===== src/rtl/regfile_port_arbiter.sv =====
// Two-requester arbiter for the 16x32 register file ports: req 0 has priority,
// req 1 gets a starvation guard and a lock mode; responses come back one cycle after grant.
module regfile_port_arbiter #(
   parameter int ADDR_WIDTH = 4,
   parameter int DATA_WIDTH = 32,
   parameter int MAX_WAIT   = 4
) (
   input  logic                      clk,
   input  logic                      rst_n,
   input  logic [1:0]                req_valid,
   output logic [1:0]                req_ready,
   input  logic                      req_lock,
   input  logic [1:0]                req_write_en,
   input  logic [2*ADDR_WIDTH-1:0]   req_write_addr,
   input  logic [2*DATA_WIDTH-1:0]   req_write_data,
   input  logic [2*ADDR_WIDTH-1:0]   req_read_addr_a,
   input  logic [2*ADDR_WIDTH-1:0]   req_read_addr_b,
   output logic [1:0]                resp_valid,
   output logic [DATA_WIDTH-1:0]     resp_data_a,
   output logic [DATA_WIDTH-1:0]     resp_data_b,
   output logic                      rf_write_en,
   output logic [ADDR_WIDTH-1:0]     rf_write_addr,
   output logic [DATA_WIDTH-1:0]     rf_write_data,
   output logic [ADDR_WIDTH-1:0]     rf_read_addr_a,
   output logic [ADDR_WIDTH-1:0]     rf_read_addr_b,
   input  logic [DATA_WIDTH-1:0]     rf_read_data_a,
   input  logic [DATA_WIDTH-1:0]     rf_read_data_b
);
   localparam int CW = $clog2(MAX_WAIT + 1);
   localparam logic [CW-1:0] WAIT_MAX = CW'(MAX_WAIT);

   typedef enum logic {ARB, LOCKED} state_e;

   typedef struct packed {
      logic                  we;
      logic [ADDR_WIDTH-1:0] wa;
      logic [DATA_WIDTH-1:0] wd;
      logic [ADDR_WIDTH-1:0] ra;
      logic [ADDR_WIDTH-1:0] rb;
   } req_t;

   req_t [1:0] req;

   for (genvar g = 0; g < 2; g++) begin : g_req
      assign req[g].we = req_write_en[g];
      assign req[g].wa = req_write_addr[g*ADDR_WIDTH +: ADDR_WIDTH];
      assign req[g].wd = req_write_data[g*DATA_WIDTH +: DATA_WIDTH];
      assign req[g].ra = req_read_addr_a[g*ADDR_WIDTH +: ADDR_WIDTH];
      assign req[g].rb = req_read_addr_b[g*ADDR_WIDTH +: ADDR_WIDTH];
   end

   state_e                state_q, state_d;
   logic [CW-1:0]         wait_cnt_q, wait_cnt_d;
   logic [1:0]            resp_valid_q, resp_valid_d;
   logic                  fwd_a_q, fwd_a_d, fwd_b_q, fwd_b_d;
   logic                  zero_a_q, zero_a_d, zero_b_q, zero_b_d;
   logic [DATA_WIDTH-1:0] fwd_data_q, fwd_data_d;
   logic [1:0]            gnt;
   req_t                  sel;

   always_comb begin
      gnt     = 2'b00;
      state_d = state_q;
      case (state_q)
         ARB: begin
            if (req_valid[1] && wait_cnt_q == WAIT_MAX) gnt = 2'b10;
            else if (req_valid[0])                      gnt = 2'b01;
            else if (req_valid[1])                      gnt = 2'b10;
            if (gnt[1] && req_lock) state_d = LOCKED;
         end
         LOCKED: begin
            if (req_valid[1]) gnt = 2'b10;
            if (gnt[1] && !req_lock) state_d = ARB;
         end
         default: state_d = ARB;
      endcase

      wait_cnt_d = wait_cnt_q;
      if (!req_valid[1] || gnt[1])  wait_cnt_d = '0;
      else if (wait_cnt_q != WAIT_MAX) wait_cnt_d = wait_cnt_q + CW'(1);

      // Ungranted cycles still present req 0 fields; only write_en is qualified.
      sel            = gnt[1] ? req[1] : req[0];
      rf_write_en    = sel.we & (|gnt);
      rf_write_addr  = sel.wa;
      rf_write_data  = sel.wd;
      rf_read_addr_a = sel.ra;
      rf_read_addr_b = sel.rb;
      req_ready      = gnt;

      // File returns pre-write data on a same-address hit, so the write data is replayed.
      resp_valid_d = gnt;
      fwd_a_d      = rf_write_en && (sel.wa != '0) && (sel.wa == sel.ra);
      fwd_b_d      = rf_write_en && (sel.wa != '0) && (sel.wa == sel.rb);
      zero_a_d     = (sel.ra == '0);
      zero_b_d     = (sel.rb == '0);
      fwd_data_d   = sel.wd;
   end

   always_ff @(posedge clk or negedge rst_n) begin
      if (!rst_n) begin
         state_q      <= ARB;
         wait_cnt_q   <= '0;
         resp_valid_q <= 2'b00;
         fwd_a_q      <= 1'b0;
         fwd_b_q      <= 1'b0;
         zero_a_q     <= 1'b0;
         zero_b_q     <= 1'b0;
         fwd_data_q   <= '0;
      end else begin
         state_q      <= state_d;
         wait_cnt_q   <= wait_cnt_d;
         resp_valid_q <= resp_valid_d;
         fwd_a_q      <= fwd_a_d;
         fwd_b_q      <= fwd_b_d;
         zero_a_q     <= zero_a_d;
         zero_b_q     <= zero_b_d;
         fwd_data_q   <= fwd_data_d;
      end
   end

   always_comb begin
      resp_valid  = resp_valid_q;
      resp_data_a = '0;
      resp_data_b = '0;
      if (|resp_valid_q) begin
         if (zero_a_q)     resp_data_a = '0;
         else if (fwd_a_q) resp_data_a = fwd_data_q;
         else              resp_data_a = rf_read_data_a;
         if (zero_b_q)     resp_data_b = '0;
         else if (fwd_b_q) resp_data_b = fwd_data_q;
         else              resp_data_b = rf_read_data_b;
      end
   end
endmodule


===== config.mk =====
export PLATFORM = ihp-sg13g2
export DESIGN_NAME = regfile_port_arbiter
export DESIGN_NICKNAME = d
export VERILOG_FILES = /design/src/rtl/regfile_port_arbiter.sv
export SDC_FILE = /design/constraint.sdc
export NUM_CORES = 1
export LEC_CHECK = 0
export BUFFER_PORTS_ARGS = -buffer_cell sg13g2_buf_2
export CAP_MARGIN = 30
export CORE_ASPECT_RATIO = 0.7
export CORE_MARGIN = 20
export CORE_UTILIZATION = 46
export CTS_CLUSTER_DIAMETER = 40
export DETAILED_ROUTE_END_ITERATION = 10
export PLACE_DENSITY = 0.95
export SLEW_MARGIN = 0
export SYNTH_ARGS = -nofsm -noshare
export SYNTH_HDL_FRONTEND = slang
export SYNTH_SLANG_ARGS = --single-unit

===== constraint.sdc =====
create_clock -name clk -period 2.7 [get_ports clk]
set_input_delay 0.54 -clock clk [delete_from_list [all_inputs] [get_ports clk]]
set_output_delay 0.54 -clock clk [all_outputs]
set_load 0.01 [all_outputs]

==> summary.md, run 1 <==
| Metric | Value |
|---|---|
| Clock Sinks | `42` |
| Wl on Metal2 | `10.6 mm` |
| Standard-cell rows | `23` |
| Pleak | `260 nW` |
| Cell count along the critical path | `7` |
| Die extent in y | `about 130 um` |
| Antenna cells | `0` |
| Final ANT Viol Nets | `0` |
| Vias per inst | `5.53` |
| Vias in the first global route | `~3700` |
| DR iter-0 viols | `282` |
| DP HPWL | `roughly 18 mm` |
| Clock power frac | `16.8%` |
| Syn Inst Count | `367` |
| Post-Synthesis Cell Area | `roughly 0.0055 mm2` |
| Status | `finished clean` |
| Post-synthesis sequential area ratio | `37.7%` |
| I/O pins | `272` |
| Net load switching power | `roughly 0.40 mW` |
| Seq cells post-synth | `42` |
| Count leader, synth | `a21oi_1` |
| Family with the most delay on the worst path | `buffers and inverters` |
| Final period util | `about four fifths` |
| Largest net degree at the start of global routing | `9` |
| CP Capture Point | `rf_write_data[15]` |
| Nets | `823` |
| Port Buffers | `271` |
| Measured slew at the worst slew-check pin | `266 ps` |
| Longest Clk Path Bufs | `2` |
| Fin crit period | `2210 ps` |
| Unrepaired setup endpoints after global routing | `false` |
| Switching Share | `about a quarter` |
| Vias | `between 3000 and 4000` |
| GR Util All Layers | `a little under an eighth` |
| Share of layout cells above drive strength 1 | `42.2%` |
| Synth cell types | `23` |
| Area growth syn-to-layout | `48.4%` |
| Endpoints failing setup | `0` |
| Final Slew Violations | `0` |
| WL Metal4 | `653 um` |
| Yosys Warn Count | `1` |
| Commonest cells post-synth | `68 x a21oi_1, 66 x nor2_1, 66 x nor2b_1, 46 x mux2_1, 42 x dfrbpq_1` |
| PnR Total Power | `1.65 mW` |
| Metal3 WL | `9.52 mm` |
| Placed instance area | `0.00794 mm2` |
| Router iterations before antenna repair | `4` |
| Initial antenna violation count | `0` |
| Starting Density | `48.5%` |
| Fill count | `546` |
| WP buf/inv | `4` |
| First-pass GRT wire length | `around 29 mm` |
| Setup repair bufs after CTS | `0` |
| R2R cell count | `7` |
| Core Region | `0.0113 mm2` |
| Synth top area cells | `dfrbpq_1 38%, mux2_1 15%, a21oi_1 11%, nor2b_1 11%, nor2_1 8.8%` |
| Final hold viol count | `0` |
| Post-cts hold buffer count | `0` |
| Top-area cell type share of the netlist area | `37.7%` |
| Ratio of total power to cell area | `203 mW/mm2` |
| CP Launch Type | `input port` |
| Max-fanout violation count | `0` |
| Pint | `about 1.2 mW` |
| Setup Crit Path Kind | `input port to primary output` |
| Design Area, Final | `0.00810 mm2` |
| CP required | `between 2000 and 2500 ps` |
| DR WL/cell | `31.1 um` |
| Routed wire length | `between 20 and 25 mm` |
| Clock Latency Late Sink | `230 ps` |
| CTS tree | `built` |
| Total CTS buffers | `9` |
| Reg-to-reg startpoint | `wait_cnt_q[2]` |
| Setup slack, reg-to-reg | `1340 ps` |
| Max incr delay on CP | `about 290 ps` |
| Cells along the critical path | `buf_2 > nor2b_1 > a22oi_1 > buf_1 > buf_1 > mux2_1 > buf_2` |
| Die area | `0.0223 mm2` |
| Worst Path Arrival | `1670 ps` |
| VDD IR-drop max | `2.10 mV` |
| Setup TNS | `0 ps` |
| Post-cts gate resize count | `0` |
| # Taps | `0` |
| Avg Cell Area, Syn | `14.9 um2` |
| Main synth FF type | `dfrbpq_1` |
| Slowest CP cell | `buf_1` |
| Flop pwr share | `54.7%` |
| Hold slack | `308 ps` |
| F_max | `453 MHz` |
| Total gr overflow | `0` |
| Syn Nets | `526` |
| Worst slew margin | `just under 90%` |
| Worst hold path type | `flop to flop` |
| CTS root buf | `buf_4` |
| Max-cap violations | `0` |
| Drt drc | `0` |
| Clock slew at reported path FFs | `40 ps` |
| Crit path launch | `req_valid[1]` |
| H-tree depth | `3` |
| Setup Skew | `5.48 ps` |
| GPL Wtd Cong | `0.641` |
| Worst R2R End | `fwd_b_q` |
| Critical-path maximum fanout | `8` |
| Logic pwr share | `28.5%` |
| Setup crit end kind | `primary output` |
| Die width | `170 um` |
| Synth area leader | `dfrbpq_1` |
[cells by family (layout without fill, tap and decap cells)]
kind of cell	Yosys count	in the layout	share of synthesized area [%]
and+or+nand+nor	157	157	24.5
AOI/OAI and AO/OA	74	74	12.4
muxes	46	46	15.3
DFF	42	42	37.7
buffers and inverters	31	332	5.65
xor gates and xnor gates	17	17	4.52
[placed cells by master (no fill, tap or decap), types with 2 or more instances in the layout]
cell type,Yosys,final
buf_1,22,42
dfrbpq_1,42,42
nor4_1,9,9
o21ai_1,3,3
a21oi_1,68,68
nand3b_1,2,2
nor2_1,66,66
xor2_1,16,16
nand2b_1,4,4
nor2b_1,66,66
mux2_1,46,46
nand2_1,3,3
a22oi_1,3,3
inv_1,3,9
buf_2,0,272
or2_1,2,2
buf_4,1,9
[flip-flops by register name, summed over array words and instances, names as in the netlist]
name and count:
zero_b_q 1, wait_cnt_q 3, zero_a_q 1, resp_valid 2, fwd_a_q 1, fwd_data_q 32
state_q 1, fwd_b_q 1
[worst reg2reg max path, delay by kind of cell, from the launching register on]
family          cells  stage delay [ps]
compound gates      2              180
buf+inv             3              490
flops               1              220
simple gates        2              330
[through the flow]
step | cells | util (%) | setup slack, ps
4_1_cts | 668 | 71.9 | 514
3_5_place_dp | 653 | 70.5 | 515
2_1_floorplan | 367 | - | 1060
3_3_place_gp | 653 | 70.5 | 584
5_1_grt | 668 | 71.9 | 410
6_report | 668 | 71.9 | 492
[how the worst min path moves through the flow]
stage,startpoint,end,cells past startpoint,slack (ps)
after CTS,state_q,state_q,2,310
after global routing,state_q,state_q,2,340
after floorplan,state_q,state_q,2,270
final,state_q,state_q,2,310
after global placement,state_q,state_q,2,280
after detailed placement,state_q,state_q,2,290
[per-layer routing]
layer | GRT usage, % | vias up | share of wire, %
Metal5 | 0 | - | 0.34
Metal4 | 0.284 | 6 | 3.1
Metal1 | - | 1866 | -
Metal2 | 29.2 | 1696 | 51
Metal3 | 19.5 | 123 | 46
[power groups by stage]
stage | registers [mW] | clock network, mW | logic (mW)
after global routing | 0.902 | 0.307 | 0.501
after global placement | 0.908 | 0 | 0.445
after detailed placement | 0.909 | 0 | 0.463
after floorplan | 0.902 | 0 | 0.219
after CTS | 0.900 | 0.283 | 0.466
final | 0.901 | 0.276 | 0.470
[cell type report]
type	instances	area, um2	share of cell area [%]
sequential	42	2060	25.4
clock inverter	6	32.7	0.403
timing repair buffer	314	2770	34.2
clock buffer	9	131	1.61
multi-input combinational	294	3090	38.2
inverter	3	16.3	0.202
Note: power is estimated with default switching activity, not from simulation.
==> run 2: changes to the inputs <==
--- a/config.mk
+++ b/config.mk
@@ -5,14 +5,15 @@
 export SDC_FILE = /design/constraint.sdc
 export NUM_CORES = 1
 export LEC_CHECK = 0
+export ABC_AREA = 1
 export BUFFER_PORTS_ARGS = -buffer_cell sg13g2_buf_2
 export CAP_MARGIN = 30
 export CORE_ASPECT_RATIO = 0.7
 export CORE_MARGIN = 20
-export CORE_UTILIZATION = 46
+export CORE_UTILIZATION = 38
 export CTS_CLUSTER_DIAMETER = 40
 export DETAILED_ROUTE_END_ITERATION = 10
-export PLACE_DENSITY = 0.95
+export PLACE_DENSITY = 0.87
 export SLEW_MARGIN = 0
 export SYNTH_ARGS = -nofsm -noshare
 export SYNTH_HDL_FRONTEND = slang
==> constraint.sdc (replaced) <==
create_clock -name clk -period 2 [get_ports clk]
set_input_delay 0.4 -clock clk [delete_from_list [all_inputs] [get_ports clk]]
set_output_delay 0.4 -clock clk [all_outputs]
set_load 0.01 [all_outputs]
==> run 2 against run 1 <==
- combinational power increased by 49%
- final area grew 2.9%
- non-clock buffer count is 8 higher
- synthesized area grew 0.93%
- largest cell class unchanged
==> summary.md, run 2 <==
| Metric | Value |
|---|---|
| DR WL/cell | `30.4 um (was 31.1 um)` |
| Design Area, Final | `0.00834 mm2 (was 0.00810 mm2)` |
| Placed instance area | `0.00809 mm2 (was 0.00794 mm2)` |
| Commonest non-fill, non-tap cell in the layout | `buf_2 (unchanged)` |
| Port Buffers | `271 (unchanged)` |
| Post-synthesis sequential area ratio | `37.3% (was 37.7%)` |
| # Taps | `0 (unchanged)` |
| Initial antenna violation count | `0 (unchanged)` |
| Clock Latency Late Sink | `180 ps (was 230 ps)` |
| Drt drc | `0 (unchanged)` |
| Fin crit period | `around 1700 ps` |
| Max incr delay on CP | `160 ps (was 290 ps)` |
| CTS tree | `built (unchanged)` |
| Register area | `0.00206 mm2 (unchanged)` |
| Logic pwr share | `28.0% (was 28.5%)` |
| Die extent in y | `141 um (was 131 um)` |
| Vias | `3806 (was 3691)` |
| GPL Wtd Cong | `0.652 (was 0.641)` |
| Area of the multi-input gates | `0.00310 mm2 (was 0.00309 mm2)` |
| I/O pins | `272 (unchanged)` |
| Worst hold path type | `flop to flop (unchanged)` |
| Synth top area cells | `dfrbpq_1 37%, nand2b_1 11%, nand2_1 11%, a21oi_1 11%, mux2_1 11% (was dfrbpq_1 38%, mux2_1 15%, a21oi_1 11%, nor2b_1 11%, nor2_1 8.8%)` |
| Total gr overflow | `0 (unchanged)` |
| Max FFs per register | `32 (unchanged)` |
| Cells along the critical path | `buf_2 > nor2b_2 > nand2_2 > buf_1 > buf_1 > nand3_1 > nand2_1 > inv_1 > buf_2 (was buf_2 > nor2b_1 > a22oi_1 > buf_1 > buf_1 > mux2_1 > buf_2)` |
| Final period util | `87.5%` |
| DP HPWL | `18.7 mm (was 18.1 mm)` |
| Nets | `861 (was 823)` |
| Setup Crit Path Kind | `input port to primary output (unchanged)` |
| Count leader, synth | `nand2_1 (was a21oi_1)` |
| Standard-cell rows | `25 (was 23)` |
| F_max | `571 MHz` |
| Pleak | `393 nW (was 260 nW)` |
| Largest reg by FF count | `fwd_data_q (unchanged)` |
| Global Route Metal4 Usage | `0.0177% (was 0.284%)` |
| Max-fanout violation count | `0 (unchanged)` |
| Slowest CP cell | `buf_1 (unchanged)` |
| GRT Metal3 Usage | `18.5% (was 19.5%)` |
| Final Slew Violations | `0 (unchanged)` |
| Post-cts hold buffer count | `0 (unchanged)` |
| Routed wire length | `21.5 mm (was 20.8 mm)` |
| GR Util All Layers | `10.6% (was 12.0%)` |
| First-pass GRT wire length | `30.1 mm (was 29.2 mm)` |
| H-tree depth | `3 (unchanged)` |
| Antenna cells | `0 (unchanged)` |
| Seq cells post-synth | `42 (unchanged)` |
| Setup crit end kind | `primary output (unchanged)` |
| Die width | `184 um (was 170 um)` |
| Status | `finished clean (unchanged)` |
| Share of layout cells above drive strength 1 | `44.9% (was 42.2%)` |
| CP Launch Type | `input port (unchanged)` |
| Ratio of total power to cell area | `300 mW/mm2 (was 203 mW/mm2)` |
| Post-cts gate resize count | `0 (unchanged)` |
| Starting Density | `40.6% (was 48.5%)` |
| Longest Clk Path Bufs | `2 (unchanged)` |
| WP buf/inv | `5 (was 4)` |
| Critical-path maximum fanout | `8 (unchanged)` |
| Syn Inst Count | `399 (was 367)` |
| Most frequent cells in the layout | `275 x buf_2, 82 x nand2_1, 69 x nand2b_1 (was 272 x buf_2, 68 x a21oi_1, 66 x nor2_1, 66 x nor2b_1, 46 x mux2_1)` |
| Clock Sinks | `42 (unchanged)` |
| Measured slew at the worst slew-check pin | `464 ps (was 266 ps)` |
| Clock power frac | `23.4% (was 16.8%)` |
| Largest net degree at the start of global routing | `9 (unchanged)` |
| Final ANT Viol Nets | `0 (unchanged)` |
| Core Region | `0.0136 mm2 (was 0.0113 mm2)` |
| Commonest cells post-synth | `82 x nand2_1, 69 x nand2b_1, 64 x a21oi_1, 42 x dfrbpq_1, 32 x mux2_1 (was 68 x a21oi_1, 66 x nor2_1, 66 x nor2b_1, 46 x mux2_1, 42 x dfrbpq_1)` |
| Vias per inst | `5.39 (was 5.53)` |
| Vias in the first global route | `3987 (was 3660)` |
| Metal2 Use GR | `24.6% (was 29.2%)` |
| GRT Max-Usage Layer | `Metal2 (unchanged)` |
| CP required | `1600 ps (was 2160 ps)` |
| CTS root buf | `buf_8 (was buf_4)` |
| Worst slew margin | `81.5% (was 89.4%)` |
| Worst Path Arrival | `1350 ps (was 1670 ps)` |
| Clock slew at reported path FFs | `30 ps (was 40 ps)` |
| Avg Cell Area, Syn | `13.8 um2 (was 14.9 um2)` |
| Pint | `1.87 mW (was 1.25 mW)` |
| Synth cell types | `23 (unchanged)` |
| Net load switching power | `0.632 mW (was 0.399 mW)` |
| Top-area cell type share of the netlist area | `37.3% (was 37.7%)` |
| Max-cap violations | `0 (unchanged)` |
| Switching Share | `25.3% (was 24.3%)` |
| Unrepaired setup endpoints after global routing | `false (unchanged)` |
| Setup Skew | `6.51 ps (was 5.48 ps)` |
| Syn Nets | `558 (was 526)` |
| Total CTS buffers | `9 (unchanged)` |
| Flop pwr share | `48.6% (was 54.7%)` |
| Synth area leader | `dfrbpq_1 (unchanged)` |
| Family with the most delay on the worst path | `buffers and inverters (unchanged)` |
| Endpoints failing setup | `0 (unchanged)` |
| DR iter-0 viols | `247 (was 282)` |
| VDD IR-drop max | `3.26 mV (was 2.10 mV)` |
| Post-Synthesis Cell Area | `0.00551 mm2 (was 0.00546 mm2)` |
| Router iterations before antenna repair | `4 (unchanged)` |
| Main synth FF type | `dfrbpq_1 (unchanged)` |
| Final hold viol count | `0 (unchanged)` |
| Fill count | `712 (was 546)` |
| Setup TNS | `0 ps (unchanged)` |
| Setup repair bufs after CTS | `0 (unchanged)` |
| Die area | `0.0259 mm2 (was 0.0223 mm2)` |
| Area growth syn-to-layout | `51.3% (was 48.4%)` |
| Yosys Warn Count | `1 (unchanged)` |
run 2: cell count changes in the layout (fill, tap and decap cells not counted), sizes merged, moves of 2 or more:
| cell | before | now |
|---|---|---|
| nand2 | 3 | 104 |
| nand2b | 4 | 71 |
| nor2b | 67 | 4 |
| nor2 | 66 | 8 |
| xor2 | 16 | 1 |
| mux2 | 46 | 32 |
| nand3 | 1 | 14 |
| inv | 9 | 19 |
| buf | 323 | 331 |
| nor4 | 9 | 2 |
| xnor2 | 1 | 6 |
| a21oi | 68 | 64 |
| a22oi | 3 | 1 |
| or2 | 2 | 0 |
run 2: area by class of cell:
type | instances | area share, %
clock inverter | 6 | 0.392
inverter | 13 | 0.849
multi-input combinational | 314 | 37.2
clock buffer | 9 | 2.55
sequential | 42 | 24.7
timing repair buffer | 322 | 34.3
run 2: worst paths after layout:
path	from	endpoint	slack, ps	depth (start not counted)
worst min register to register	wait_cnt_q[0]	wait_cnt_q[0]	300	1
worst max-delay path	req_valid[0]	rf_write_addr[1]	250	9
min in group asynchronous	rst_n	fwd_data_q[16]	410	1
worst max register to register	wait_cnt_q[0]	fwd_a_q	580	12
max in group asynchronous	rst_n	fwd_data_q[5]	990	3
worst min-delay path	wait_cnt_q[0]	wait_cnt_q[0]	300	1
run 2: routing by layer:
metal   vias up  wire length [um]
Metal1     1936                 -
Metal2     1773             10200
Metal3       95             10700
Metal4        2               432
Metal5        -                59
run 2: power groups by stage:
stage,Clock [mW],Sequential (mW),Combinational (mW)
floorplan,0,1.21,0.318
global placement,0,1.22,0.671
detailed placement,0,1.22,0.693
CTS,0.591,1.22,0.696
global route,0.624,1.22,0.748
finish,0.584,1.22,0.700
run 2: per-stage QoR:
| step | hold slack, ps | instances | power (mW) | worst slack [ps] | util (%) |
|---|---|---|---|---|---|
| final | 304 | 706 | 2.50 | 250 | 61.5 |
| after CTS | 300 | 706 | 2.50 | 266 | 61.5 |
| after floorplan | 257 | 399 | 1.53 | 435 | - |
| after global placement | 268 | 691 | 1.89 | 308 | 59.7 |
| after global routing | 317 | 706 | 2.59 | 182 | 61.5 |
| after detailed placement | 286 | 691 | 1.92 | 269 | 59.7 |
run 2: cells by family (layout without fill, tap and decap cells):
logic type                count (synthesis)  count (layout)  synth area share [%]
AOI/OAI and AO/OA                        69              69                  11.4
DFF                                      42              42                  37.3
xor gates and xnor gates                  7               7                  1.84
and+or+nand+nor                         206             206                  32.5
muxes                                    32              32                  10.5
buffers and inverters                    43             350                  6.35
==> run 3: changes to the inputs <==
--- a/config.mk
+++ b/config.mk
@@ -8,7 +8,6 @@
 export ABC_AREA = 1
 export BUFFER_PORTS_ARGS = -buffer_cell sg13g2_buf_2
 export CAP_MARGIN = 30
-export CORE_ASPECT_RATIO = 0.7
 export CORE_MARGIN = 20
 export CORE_UTILIZATION = 38
 export CTS_CLUSTER_DIAMETER = 40
==> run 3 against run 2 <==
- wire length down 4.5%
- via count up 0.95%
- core utilization down 2.8 points
- largest power group unchanged
- global-route usage down 0.24 points
- worst hold slack better by 4.5 ps
- clock power down 35%
- fmax down 5.1%
- critical path depth down 1
- critical path type unchanged
- total power down 9.2%
- highest routed layer is now Metal4
- combinational power down 3%
- cell count unchanged
- first-iteration DRC count down 22%
- critical endpoint is now rf_write_data[16]
==> summary.md, run 3 (same netlist as run 2, synthesis figures left out) <==
| Metric | Value |
|---|---|
| Switching Share | `25.4% (was 25.3%)` |
| Largest net degree at the start of global routing | `9 (unchanged)` |
| Final worst slack | `155 ps (was 250 ps)` |
| DR iter-0 viols | `192 (was 247)` |
| Largest reg by FF count | `fwd_data_q (unchanged)` |
| GPL Wtd Cong | `0.641 (was 0.652)` |
| Final Slew Violations | `0 (unchanged)` |
| Die area | `0.0257 mm2 (was 0.0259 mm2)` |
| Post-cts hold buffer count | `0 (unchanged)` |
| Measured slew at the worst slew-check pin | `277 ps (was 464 ps)` |
| Setup Crit Path Kind | `input port to primary output (unchanged)` |
| Total gr overflow | `0 (unchanged)` |
| First-pass GRT wire length | `29.6 mm (was 30.1 mm)` |
| Max-fanout violation count | `0 (unchanged)` |
| Final hold viol count | `0 (unchanged)` |
| CP required | `1600 ps (about the same)` |
| Clock slew at reported path FFs | `50 ps (was 30 ps)` |
| DR WL/cell | `29.0 um (was 30.4 um)` |
| VDD IR-drop max | `8.16 mV (was 3.26 mV)` |
| Endpoints failing setup | `0 (unchanged)` |
| Setup TNS | `0 ps (unchanged)` |
| CTS tree | `built (unchanged)` |
| Setup slack, reg-to-reg | `630 ps (was 580 ps)` |
| Max-cap violations | `0 (unchanged)` |
| Post-cts gate resize count | `0 (unchanged)` |
| Clock Sinks | `42 (unchanged)` |
| Hold slack | `309 ps (was 304 ps)` |
| Vias per inst | `5.44 (was 5.39)` |
| Worst Path Arrival | `1440 ps (was 1350 ps)` |
| Clock power frac | `16.7% (was 23.4%)` |
| Clock Latency Late Sink | `230 ps (was 180 ps)` |
| CP Launch Type | `input port (unchanged)` |
| Post-route insts no fill | `706 (unchanged)` |
| Setup crit end kind | `primary output (unchanged)` |
| # Taps | `0 (unchanged)` |
| Worst hold path type | `flop to flop (unchanged)` |
| Critical-path maximum fanout | `8 (unchanged)` |
| Antenna cells | `0 (unchanged)` |
| Commonest non-fill, non-tap cell in the layout | `buf_2 (unchanged)` |
| DP HPWL | `18.0 mm (was 18.7 mm)` |
| Standard-cell rows | `31 (was 25)` |
| Final period util | `92.2% (was 87.5%)` |
| GR Util All Layers | `10.4% (was 10.6%)` |
| Max FFs per register | `32 (unchanged)` |
| Nets | `861 (unchanged)` |
| Ratio of total power to cell area | `275 mW/mm2 (was 300 mW/mm2)` |
| PnR Total Power | `2.27 mW (was 2.50 mW)` |
| Fin util | `58.6% (was 61.5%)` |
| Routed wire length | `20.5 mm (was 21.5 mm)` |
| Starting Density | `39.2% (was 40.6%)` |
| Die width | `160 um (was 184 um)` |
| I/O pins | `272 (unchanged)` |
| Drt drc | `0 (unchanged)` |
| Longest Clk Path Bufs | `2 (unchanged)` |
| F_max | `542 MHz (was 571 MHz)` |
| Die extent in y | `160 um (was 141 um)` |
| Setup repair bufs after CTS | `0 (unchanged)` |
| Worst Hold Path Cells | `1 (unchanged)` |
| Vias in the first global route | `3907 (was 3987)` |
| Worst slew margin | `89.0% (was 81.5%)` |
| Unrepaired setup endpoints after global routing | `false (unchanged)` |
| Pleak | `422 nW (was 393 nW)` |
| CTS root buf | `buf_4 (was buf_8)` |
| Core Region | `0.0141 mm2 (was 0.0136 mm2)` |
| Placed instance area | `0.00808 mm2 (was 0.00809 mm2)` |
| Most frequent cells in the layout | `278 x buf_2, 82 x nand2_1, 69 x nand2b_1 (was 275 x buf_2, 82 x nand2_1, 69 x nand2b_1)` |
| Design Area, Final | `0.00824 mm2 (was 0.00834 mm2)` |
| R2R cell count | `12 (unchanged)` |
| Net load switching power | `0.575 mW (was 0.632 mW)` |
| Dpl ws | `167 ps (was 269 ps)` |
| Flop pwr share | `53.4% (was 48.6%)` |
| H-tree depth | `3 (unchanged)` |
| Placed Cells | `691 (unchanged)` |
| Area growth syn-to-layout | `49.6% (was 51.3%)` |
| Pint | `1.69 mW (was 1.87 mW)` |
| Share of layout cells above drive strength 1 | `45.2% (was 44.9%)` |
| Vias | `3842 (was 3806)` |
| Initial antenna violation count | `0 (unchanged)` |
| Fin crit period | `1840 ps (was 1750 ps)` |
| Setup Skew | `7.07 ps (was 6.51 ps)` |
| Total CTS buffers | `9 (unchanged)` |
| Status | `finished clean (unchanged)` |
| Router iterations before antenna repair | `5 (was 4)` |
| Logic pwr share | `30.0% (was 28.0%)` |
| Final ANT Viol Nets | `0 (unchanged)` |
| Port Buffers | `271 (unchanged)` |
-- run 3: cell count changes in the layout (fill, tap and decap cells not counted) --
| cell | change |
|---|---|
| buf_8 | -10 |
| buf_4 | +9 |
| buf_2 | +3 |
| buf_1 | -2 |
-- run 3: per-layer routing --
layer   up-vias  GRT usage, %  wire length (um)
Metal5        -             0                 0
Metal2     1778          27.6             11100
Metal1     1941             -                 -
Metal4        0             0               919
Metal3      123          15.5              8480
-- run 3: power groups by stage --
stage	registers (mW)	logic (mW)	clock network, mW
6_report	1.21	0.680	0.378
2_1_floorplan	1.21	0.318	0
3_5_place_dp	1.22	0.680	0
5_1_grt	1.21	0.737	0.426
3_3_place_gp	1.22	0.659	0
4_1_cts	1.21	0.682	0.393
-- run 3: path summary, 6_finish.rpt --
check,start,endpoint
worst max-delay path,req_valid[0],rf_write_data[16]
worst min-delay path,wait_cnt_q[0],wait_cnt_q[0]
worst max register to register,wait_cnt_q[0],fwd_a_q
worst min register to register,wait_cnt_q[0],wait_cnt_q[0]
max in group asynchronous,rst_n,fwd_data_q[18]
min in group asynchronous,rst_n,fwd_data_q[5]
-- run 3: layout make-up --
| type | count | area (um2) |
|---|---|---|
| clock buffer | 9 | 131 |
| fill | 776 | 5820 |
| inverter | 13 | 70.8 |
| multi-input combinational | 314 | 3100 |
| clock inverter | 6 | 32.7 |
| timing repair buffer | 322 | 2850 |
| sequential | 42 | 2060 |
-- run 3: critical path, stage by stage --
cell and delay, ps:
buf_2 50, nor2b_2 130, nand2_2 130, nand2_2 80, buf_2 160, buf_2 180, mux2_1 210, buf_2 100
